--- src/rtl/booth_pkg.sv ---
// Definitions shared by the Booth multiplier and its downstream BCD formatter:
// default widths, the formatter state encoding and the double-dabble constants.
package booth_pkg;

  localparam int BOOTH_W  = 8;
  localparam int BOOTH_ND = 3;

  localparam logic [3:0] BCD_ADJ_THRESH = 4'd5;
  localparam logic [3:0] BCD_ADJ_ADD    = 4'd3;

  typedef enum logic [1:0] {
    IDLE,
    ABS,
    SHIFT
  } state_t;

  // Used at elaboration to prove ND digits can hold the largest magnitude.
  function automatic longint unsigned pow10(input int n);
    longint unsigned r;
    r = 64'd1;
    for (int i = 0; i < n; i++) r = r * 64'd10;
    return r;
  endfunction

endpackage

--- src/rtl/bcd_digit_adj.sv ---
// One double-dabble correction cell: a digit of 5 or more gets +3 so that the
// following left shift carries correctly into the next decimal digit.
module bcd_digit_adj
  import booth_pkg::*;
(
  input  logic [3:0] din,
  output logic [3:0] dout
);

  assign dout = (din >= BCD_ADJ_THRESH) ? (din + BCD_ADJ_ADD) : din;

endmodule

--- src/rtl/product_bcd_formatter.sv ---
// Converts a signed Booth product into sign plus ND-digit BCD magnitude using
// a bit-serial shift-add-3 engine; one product in flight at a time.
module product_bcd_formatter
  import booth_pkg::*;
#(
  parameter int W  = BOOTH_W,
  parameter int ND = BOOTH_ND
) (
  input  logic              clk,
  input  logic              reset,
  input  logic              in_valid,
  output logic              in_ready,
  input  logic [W-1:0]      product,
  output logic              out_valid,
  output logic              sign,
  output logic [4*ND-1:0]   bcd
);

  localparam int SW = 4*ND + W;
  localparam int CW = $clog2(W + 1);

  // The magnitude of -2^(W-1) must still fit in ND decimal digits.
  if (pow10(ND) <= (64'd1 << (W - 1))) begin : g_bad_params
    $error("product_bcd_formatter: ND digits too few for W-bit products");
  end

  state_t          state;
  logic [W-1:0]    p_reg;
  logic            s_reg;
  logic [SW-1:0]   sh_reg;
  logic [SW-1:0]   sh_next;
  logic [CW-1:0]   cnt;
  logic [W-1:0]    mag;
  logic [4*ND-1:0] adj_digits;

  for (genvar i = 0; i < ND; i++) begin : g_adj
    bcd_digit_adj u_adj (
      .din  (sh_reg[W + 4*i +: 4]),
      .dout (adj_digits[4*i +: 4])
    );
  end

  assign sh_next  = {adj_digits, sh_reg[W-1:0]} << 1;
  assign mag      = p_reg[W-1] ? (~p_reg + {{(W-1){1'b0}}, 1'b1}) : p_reg;
  assign in_ready = (state == IDLE);

  // The completing edge publishes sh_next directly, since sh_reg is one shift behind.
  always_ff @(posedge clk) begin
    if (reset) begin
      state     <= IDLE;
      p_reg     <= '0;
      s_reg     <= 1'b0;
      sh_reg    <= '0;
      cnt       <= '0;
      out_valid <= 1'b0;
      sign      <= 1'b0;
      bcd       <= '0;
    end else begin
      out_valid <= 1'b0;
      case (state)
        IDLE: begin
          if (in_valid) begin
            p_reg <= product;
            state <= ABS;
          end
        end
        ABS: begin
          s_reg  <= p_reg[W-1];
          sh_reg <= {{(4*ND){1'b0}}, mag};
          cnt    <= CW'(W);
          state  <= SHIFT;
        end
        SHIFT: begin
          sh_reg <= sh_next;
          cnt    <= cnt - CW'(1);
          if (cnt == CW'(1)) begin
            sign      <= s_reg;
            bcd       <= sh_next[SW-1:W];
            out_valid <= 1'b1;
            state     <= IDLE;
          end
        end
        default: state <= IDLE;
      endcase
    end
  end

endmodule

--- config.mk ---
export PLATFORM = ihp-sg13g2
export DESIGN_NAME = product_bcd_formatter
export DESIGN_NICKNAME = d
export VERILOG_FILES = /design/src/rtl/booth_pkg.sv /design/src/rtl/bcd_digit_adj.sv /design/src/rtl/product_bcd_formatter.sv
export SDC_FILE = /design/constraint.sdc
export NUM_CORES = 1
export LEC_CHECK = 0
export ABC_AREA = 0
export BUFFER_PORTS_ARGS = -buffer_cell sg13g2_buf_2
export CORE_MARGIN = 25
export CORE_UTILIZATION = 59
export CTS_CLUSTER_DIAMETER = 120
export DETAILED_ROUTE_END_ITERATION = 7
export PLACE_DENSITY = 0.87
export SYNTH_ARGS = -nofsm -noshare
export SYNTH_HDL_FRONTEND = slang
export SYNTH_SLANG_ARGS = --single-unit
--- constraint.sdc ---
create_clock -name clk -period 1.6 [get_ports clk]
set_clock_uncertainty 0.2 [all_clocks]
set_input_delay 0.16 -clock clk [delete_from_list [all_inputs] [get_ports clk]]
set_output_delay 0.16 -clock clk [all_outputs]
set_load 0.02 [all_outputs]
# Word-level counts from Yosys, hierarchy flattened
# Index checks and enable logic that the tools add are counted.
# W data, S select, Z words.
[totals]
register_bits = 49
latchBits = 0
ram_bits = 0
romBits = 0
input_bits = 11
out_inout_bits = 15
wordCells = 39
n_memories = 0
[classes]
addsub = 5
mul = 0
div = 0
n_lt_le_gt_ge = 3
n_eq_ne = 5
n_shift = 0
mux = 10
bitwise_logic = 2
n_reduce_logical = 6
[ops]
columns = ["operator", "count"]
rows = [
  ["$pmux W20 S2", 1],
  ["$ge A4 B3 Y1 const B", 3],
  ["$add A4 B2 Y4 const B", 2],
  ["$add A8 B1 Y8 const B", 1],
  ["$mux W4", 2],
  ["$mux W8", 1],
  ["$not A8 Y8", 1],
  ["$pmux W4 S2", 1],
  ["$pmux W2 S3", 1],
  ["$reduce_and A2 Y1", 3],
  ["$eq A4 B1 Y1 const B", 1],
  ["$mux W2", 2],
  ["$ne A2 B2 Y1 const B", 2],
  ["$sub A4 B1 Y4 const B", 1],
  ["$add A3 B2 Y3 const B", 1],
  ["$mux W3", 1],
  ["$eq A2 B1 Y1 const B", 1],
  ["$eq A2 B2 Y1 const B", 1],
  ["$logic_not A2 Y1", 1],
  ["$reduce_bool A2 Y1", 1],
  ["$reduce_or A2 Y1", 1],
  ["$mux W1", 1],
  ["$not A1 Y1", 1],
]

# Depth between registers and ports, before layout
# Gate-level depths: netlist of run 1.
[depth]
ltp_word = 4
mapped_depth = 7
mapped_depth_nobuf = 4

# Modules after synthesis
# Synthesis of run 1 repeated with hierarchy kept, for this count alone.
[unflattened]
cells_unflattened = 291
area_unflattened_um2 = 4758.6
[by_module_without_submodules]
columns = ["module", "instances", "cells_per_inst", "area_each_um2", "seq_area_each_um2"]
rows = [
  ["product_bcd_formatter", 1, 252, 4328.7, 2400.5],
  ["bcd_digit_adj", 3, 13, 143.3, 0.0],
]

# Least setup slack after synthesis of run 1
# No wires, ideal clock.
[synth_timing]
path_kind = "register to register"
startpoint = "register state[1]"
endpoint = "register bcd[2]"
setup_time_ns = 0.126
arrival_time_ns = 0.799
required_ns = 1.274
slack_ns = 0.475
path_stages_with_launch = 7
n_path_buf = 2
period_less_slack_ns = 1.125
cell_sequence = "dfrbpq_1 nor2b_2 buf_8 nand4_1 buf_4 nor3_2 nor3_1"
[synth_via]
elab_chain_cells = 2
[synth_lines]
columns = ["item", "line_no", "text"]
rows = [
  ["start: declaration", "product_bcd_formatter.sv:27", "state_t state;"],
  ["start signal: assignment", "product_bcd_formatter.sv:50", "state <= IDLE;"],
  ["start signal: assignment", "product_bcd_formatter.sv:64", "state <= ABS;"],
  ["start signal: assignment", "product_bcd_formatter.sv:71", "state <= SHIFT;"],
  ["$eq A2 B2 Y1", "product_bcd_formatter.sv:60", "case (state)"],
  ["$reduce_and A2 Y1 (no line)", "--", ""],
  ["end signal: assignment", "product_bcd_formatter.sv:78", "bcd <= sh_next[SW-1:W];"],
  ["end: declaration", "product_bcd_formatter.sv:16", "output logic [4*ND-1:0] bcd"],
]
# No other way between the ends.
# A chain may end at the register's enable or synchronous reset.

# Worst setup path after layout of run 1
[layout_timing]
startpoint = "register state[1]"
endpoint = "register bcd[11]"
# Same word-level chain as after synthesis.

==> metrics.txt, run 1 <==
Vias=roughly 2500; Final Hold Fails=0; CTS buffer count=9; CP endpoint kind=flip-flop; Synth area leaders=dfrbpq_1, a21oi_1, nand2_1; n_taps=0; fmax=between 0.7 and 0.8 GHz; Synth top area share=0.4841; sequential share of the synthesized area=0.4841; # placed instances=roughly 400; clock root buffer=buf_4; Mapped Cells=between 300 and 400; total power=roughly 0.0025 W; R2R cell count=5; dpl hpwl=around 7000 um; DR pass1 iterations=5; Max-Cap Viols=0; Hold Crit Class=reg -> reg; # clock sinks=between 40 and 50; Row Count=23; r2r setup slk=between 0.15 and 0.2 ns; VDD IR max=4.475 mV; Core Util, Final=0.7373; P_leak=about 160 nW; part of the cycle the worst path needs=0.8777; Layout Area Growth over Synthesis=17.89%; vias in the first global route=between 2000 and 2500; Largest register FFs=20; Synth Cell Area=4959 um2; average wire per cell in the routed design=around 21 um; status=completed; nets@finish=434; Die Width=roughly 140 um; Max Root-Sink Buffers=2; setup TNS=0 ns; flops & latches, synth=49; Startpoint Class=flip-flop; top cells by count, synth=dfrbpq_1, nand2_1, a21oi_1; top-count cell post-synth=dfrbpq_1; WS Path Type=reg -> reg; measured slew at the worst slew-check pin=between 0.2 and 0.3 ns; clock transition at the registers of the reported paths=about 0.050 ns; WP data required=~1.5 ns; Power Dens Cells=around 430 nW/um2; Port Buf Inserts=25; Starting Density=0.6254; CTS tree=built; non-filler cells, final=between 400 and 500; die area=~20000 um2; RR Startpoint=state[1]; H-tree levels=3; syn_area_per_cell=15.40 um2; Final Max Tran Viols=0; yosys warns=1; CP arrival=1.29 ns; Synth cell types=31; GRT Total Usage=0.06520; DRC=0; final hold slack=approximately 0.097 ns; share of cells above drive strength 1=0.1005; max-slew headroom at the worst pin=0.8985; antenna violations before repair=0; post-synth top area cell=dfrbpq_1; Antenna Cells=0; crit path time final=approximately 1.4 ns; Via density=about 5.8; top-level I/O count=26; Die Ht=approximately 140 um; R2R Path End=bcd[11]; Hold EP=sign; first-pass GRT wire length=roughly 15000 um; largest net degree at the start of global routing=9; grt ovf=0; Metal4 wire len=about 580 um; Core Footprint=7929 um2; worst skew pair latency=between 0.2 and 0.25 ns; Metal3 routed WL=3615 um; post-route ant nets=0; GP Congestion=between 0.4 and 0.5; most used flip-flop cell after synthesis=dfrbpq_1; post-CTS resize count=0; unrepaired setup endpoints after global routing=false; max-fanout violation count=0; Worst Hold Launch=s_reg; total wire length=9082 um; crit-path max FO=8; final setup violating endpoints=0; WHS Path Cells=2; DRT iter0 DRCs=around 210; Metal2 wire length=4860 um
worst max-delay path: stages, from the launching register on:
cell and delay (ns):
dfrbpq_1 0.24, nor2b_2 0.18, and4_1 0.31, buf_2 0.17, nor2_1 0.05, nor3_1 0.11
how the worst max path moves through the flow:
stage	start	endpoint	slack, ns	cells after the start
floorplan	state[1]	bcd[2]	0.48	6
global placement	state[0]	sh_reg[5]	0.31	6
detailed placement	state[1]	bcd[11]	0.23	5
CTS	state[1]	bcd[11]	0.21	5
global route	state[1]	bcd[11]	0.13	5
finish	state[1]	bcd[11]	0.20	5
final cells by class:
class                   count  area [um2]
clock buffers               9       130.6
clock inverters             7       38.10
fillers                   341        2083
inverters                  18       97.98
multi-input cells         235        2243
flip-flops and latches     49        2400
tie cells                  49       355.6
repair buffers             61       580.6
logic make-up (layout without fill, tap and decap cells):
logic type | Yosys count | after routing | share of synthesized area
AO/OA/AOI/OAI | 80 | 80 | 0.1562
XOR/XNOR | 6 | 6 | 0.01756
buffers and inverters | 37 | 95 | 0.06221
flip-flops | 49 | 49 | 0.4841
multiplexers | 9 | 9 | 0.03293
other | 1 | 49 | 0.001464
AND/OR/NAND/NOR | 140 | 140 | 0.2455
power breakdown:
group	switching, W	internal, W
Combinational	0.000150	0.000105
Clock	0.000287	0.000221
Sequential	0.0000319	0.00172
cells in the final DEF (no fill, tap or decap), drive strengths merged, types with 10 or more instances in the layout:
cell,netlist,final
a21oi,36,36
buf,19,60
dfrbpq,49,49
dlygate4sd3,0,10
inv,18,25
nand2,41,41
nand3,12,12
nor2,31,31
nor3,20,20
o21ai,28,28
tiehi,1,49
metal layers:
layer | vias up | part of all wire | global-route usage
Metal2 | 1086 | 0.54 | 0.1776
Metal4 | 2 | 0.064 | 0.001401
Metal3 | 85 | 0.40 | 0.09232
Metal1 | 1291 | - | -
Metal5 | - | 0.0032 | 0
what timing repair did:
action                     4_1_cts  5_1_grt
setup endpoints to repair        0        0
hold buffers                    10        0
setup buffers                    0        0
hold endpoints to repair        10        0
through the flow:
stage / setup slack (ns) / instance area, um2
4_1_cts: 0.2091 / 5846
6_report: 0.1957 / 5846
5_1_grt: 0.1268 / 5846
3_5_place_dp: 0.2306 / 5514
3_3_place_gp: 0.3118 / 5514
2_1_floorplan: 0.4753 / 5307
(Power assumes the default switching activity.)
==> run 2: changes to the inputs <==
--- a/config.mk
+++ b/config.mk
@@ -7,8 +7,10 @@
 export LEC_CHECK = 0
 export ABC_AREA = 0
 export BUFFER_PORTS_ARGS = -buffer_cell sg13g2_buf_2
+export CELL_PAD_IN_SITES_DETAIL_PLACEMENT = 0
+export CELL_PAD_IN_SITES_GLOBAL_PLACEMENT = 2
 export CORE_MARGIN = 25
-export CORE_UTILIZATION = 59
+export CORE_UTILIZATION = 39
 export CTS_CLUSTER_DIAMETER = 120
 export DETAILED_ROUTE_END_ITERATION = 7
 export PLACE_DENSITY = 0.87
==> metrics.txt, run 2 (synthesis results as in run 1) <==
CP arrival=~1.4 ns; total wire length=between 8000 and 9000 um; Core Footprint=12310 um2; Final Hold Fails=0; Layout Area Growth over Synthesis=18.37%; DR pass1 iterations=6; Die Width=162.8 um; status=completed; clock root buffer=buf_4; post-route ant nets=0; Max Root-Sink Buffers=2; placed inst area=~5500 um2; crit path time final=approximately 1.4 ns; H-tree levels=3; VDD IR max=7.763 mV; n_taps=0; GRT Total Usage=0.04752; CTS tree=built; WP data required=approximately 1.5 ns; DRT iter0 DRCs=between 90 and 100; crit-path max FO=6; Port Buf Inserts=25; worst slack, placed=a little under 0.3 ns; max-fanout violation count=0; largest net degree at the start of global routing=9; CTS buffer count=9; # placed instances=~400; Hold Crit Class=in -> reg; Vias=2341; most frequent cells in the layout=dfrbpq_1, tiehi, nand2_1; part of the cycle the worst path needs=0.8998; Power Dens Cells=about 430 nW/um2; average wire per cell in the routed design=around 21 um; P_leak=roughly 420 nW; final hold slack=0.07135 ns; unrepaired setup endpoints after global routing=false; antenna violations before repair=0; die area=about 26000 um2; Max-Cap Viols=0; Starting Density=0.4027; DRC=0; non-filler cells, final=around 430; Row Count=29; Die Ht=~160 um; Startpoint Class=flip-flop; Final Max Tran Viols=0; worst skew pair latency=around 0.24 ns; clock transition at the registers of the reported paths=0.05 ns; WS Path Type=reg -> reg; Antenna Cells=0; dpl hpwl=6725 um; final worst-path setup slack=0.1603 ns; Largest register FFs=20; # clock sinks=49; Via density=5.457; GP Congestion=approximately 0.5; CP endpoint kind=flip-flop; fmax=~0.69 GHz; vias in the first global route=between 2000 and 2500; top-level I/O count=26; nets@finish=435; share of cells above drive strength 1=0.1026; setup TNS=0 ns; grt ovf=0; measured slew at the worst slew-check pin=around 0.28 ns; first-pass GRT wire length=roughly 15000 um; fin area=5870 um2; final setup violating endpoints=0; max-slew headroom at the worst pin=0.8903
## run 2: layout make-up
cell class	count	area, um2
fill	772	6443
sequential	49	2400
multi-input combinational	235	2244
timing repair buffer	62	602.4
tie	49	355.6
clock buffer	9	130.6
inverter	18	97.98
clock inverter	7	38.10
## run 2: per-stage QoR
step | util | total power, W
2_1_floorplan | - | 0.001947
3_3_place_gp | 0.4490 | 0.002004
3_5_place_dp | 0.4490 | 0.002007
4_1_cts | 0.4760 | 0.002531
5_1_grt | 0.4767 | 0.002617
6_report | 0.4767 | 0.002513
## run 2: worst max-delay path, cell delays in order (launching register included)
cell,delay (ns)
dfrbpq_1,0.22
buf_1,0.14
nor2_2,0.14
and2_2,0.14
nand2_1,0.05
a21oi_1,0.06
dlygate4sd3_1,0.37
## run 2: repair_timing
action	4_1_cts	5_1_grt
resized for setup	0	1
hold endpoints to repair	10	0
hold buffers	10	0
setup endpoints to repair	0	1
setup buffers	0	1
## run 2: path summary, 6_finish.rpt
kind / cells past startpoint / end / start / slack (ns)
min reg2reg: 2 / bcd[1] / bcd[1] / 0.10
max: 6 / p_reg[0] / state[0] / 0.16
min: 4 / state[0] / in_valid / 0.07
max reg2reg: 6 / p_reg[0] / state[0] / 0.16
## run 2: report_power, final
group | switching (W) | internal (W)
registers | 0.0000309 | 0.00172
clock network | 0.000292 | 0.000221
logic | 0.000145 | 0.000107
total | 0.000468 | 0.00205
## run 2: per-layer routing
metal | GRT usage | routed length, um
Metal5 | 0 | 14
Metal4 | 0 | 148
Metal3 | 0.07269 | 3765
Metal2 | 0.1232 | 4908
==> run 3: changes to the inputs <==
--- a/config.mk
+++ b/config.mk
@@ -14,6 +14,8 @@
 export CTS_CLUSTER_DIAMETER = 120
 export DETAILED_ROUTE_END_ITERATION = 7
 export PLACE_DENSITY = 0.87
+export RECOVER_POWER = 25
 export SYNTH_ARGS = -nofsm -noshare
 export SYNTH_HDL_FRONTEND = slang
 export SYNTH_SLANG_ARGS = --single-unit
+export TNS_END_PERCENT = 30
==> metrics.txt, run 3 (synthesis results as in run 1) <==
part of the cycle the worst path needs=0.8984; WP data required=between 1.5 and 2 ns; final setup violating endpoints=0; setup TNS=0 ns; Max-Cap Viols=0; Via density=between 5 and 6; worst slack, placed=0.2910 ns; H-tree levels=3; CTS buffer count=9; Max Root-Sink Buffers=2; total wire length=approximately 8800 um; # clock sinks=between 40 and 50; non-filler cells, final=approximately 430; average wire per cell in the routed design=20.57 um; Starting Density=0.4027; Vias=2323; layout filler cell count=slightly below 800; die area=about 26000 um2; GP Congestion=approximately 0.5; Largest register FFs=20; Die Width=roughly 160 um; top-level I/O count=26; measured slew at the worst slew-check pin=slightly below 0.3 ns; worst skew pair latency=0.24 ns; WS Path Type=reg -> reg; clock transition at the registers of the reported paths=~0.05 ns; DRT iter0 DRCs=94; nets@finish=around 440; share of cells above drive strength 1=0.06760; Layout Area Growth over Synthesis=17.78%; Power Dens Cells=around 430 nW/um2; max-fanout violation count=0; Metal2 wire length=4958 um; # placed instances=402; DRC=0; Metal4 wire len=~120 um; Core Footprint=12310 um2; n_taps=0; Hold Crit Class=in -> reg; grt ovf=0; Row Count=29; GRT Total Usage=0.04752; final worst-path setup slack=between 0.15 and 0.2 ns; Die Ht=~160 um; largest net degree at the start of global routing=9; CP arrival=~1.4 ns; dpl hpwl=6725 um; clock root buffer=buf_4; Metal3 routed WL=about 3700 um; Startpoint Class=flip-flop; vias in the first global route=2402; Port Buf Inserts=25; CP endpoint kind=flip-flop; DR pass1 iterations=4; antenna violations before repair=0; P_leak=roughly 420 nW; Final Max Tran Viols=0; status=completed; unrepaired setup endpoints after global routing=false; Final Hold Fails=0; first-pass GRT wire length=roughly 15000 um; post-route ant nets=0; crit path time final=1.437 ns; VDD IR max=roughly 5.8 mV; CTS tree=built; fmax=0.6957 GHz; Antenna Cells=0; most frequent cells in the layout=dfrbpq_1, tiehi, nand2_1; max-slew headroom at the worst pin=0.8812; crit-path max FO=6
[run 3: cell count changes in the layout (fill, tap and decap cells not counted)]
cell	delta
buf_1	+14
nor2b_2	-1
buf_2	-14
nor2b_1	+1
[run 3: final timing paths]
| check | from | to | slack [ns] | cells past startpoint |
|---|---|---|---|---|
| max | state[0] | p_reg[0] | 0.16 | 6 |
| min reg2reg | bcd[1] | bcd[1] | 0.10 | 2 |
| max reg2reg | state[0] | p_reg[0] | 0.16 | 6 |
| min | in_valid | state[0] | 0.07 | 4 |
[run 3: per-layer routing]
layer	share of wire	track usage	vias to the layer above
Metal1	-	-	1295
Metal2	0.56	0.1232	997
Metal3	0.42	0.07269	29
Metal4	0.013	0	2
Metal5	0.00045	0	-
[run 3: metrics by stage]
stage,area [um2],util,hold slack [ns],total power (W)
2_1_floorplan,5307,-,0.06576,0.001947
3_3_place_gp,5528,0.4490,0.08906,0.002004
3_5_place_dp,5528,0.4490,0.09403,0.002007
4_1_cts,5861,0.4760,0.05336,0.002531
5_1_grt,5841,0.4744,0.08488,0.002616
6_report,5841,0.4744,0.07174,0.002514
[run 3: critical path: stages (launching register included)]
cell	delay, ns
dfrbpq_1	0.22
buf_1	0.14
nor2_2	0.14
and2_2	0.14
nand2_1	0.05
a21oi_1	0.06
dlygate4sd3_1	0.37
[run 3: power breakdown]
part,internal [W],switching [W]
clock,0.000221,0.000293
combinational,0.000106,0.000145
sequential,0.00172,0.0000310
total,0.00204,0.000469
[run 3: area by class of cell]
type / instances / area (um2) / share of cell area
Clock inverter: 7 / 38.10 / 0.006524
Tie cell: 49 / 355.6 / 0.06089
Inverter: 18 / 97.98 / 0.01678
Clock buffer: 9 / 130.6 / 0.02237
Multi-Input combinational cell: 235 / 2241 / 0.3837
Sequential cell: 49 / 2400 / 0.4110
Timing Repair Buffer: 62 / 577.0 / 0.09879
[run 3: repair_timing]
action | in CTS | in global routing
gates resized for setup | 0 | 1
setup buffers | 0 | 1
hold buffers | 10 | 0
setup endpoints to repair | 0 | 1
hold endpoints to repair | 10 | 0
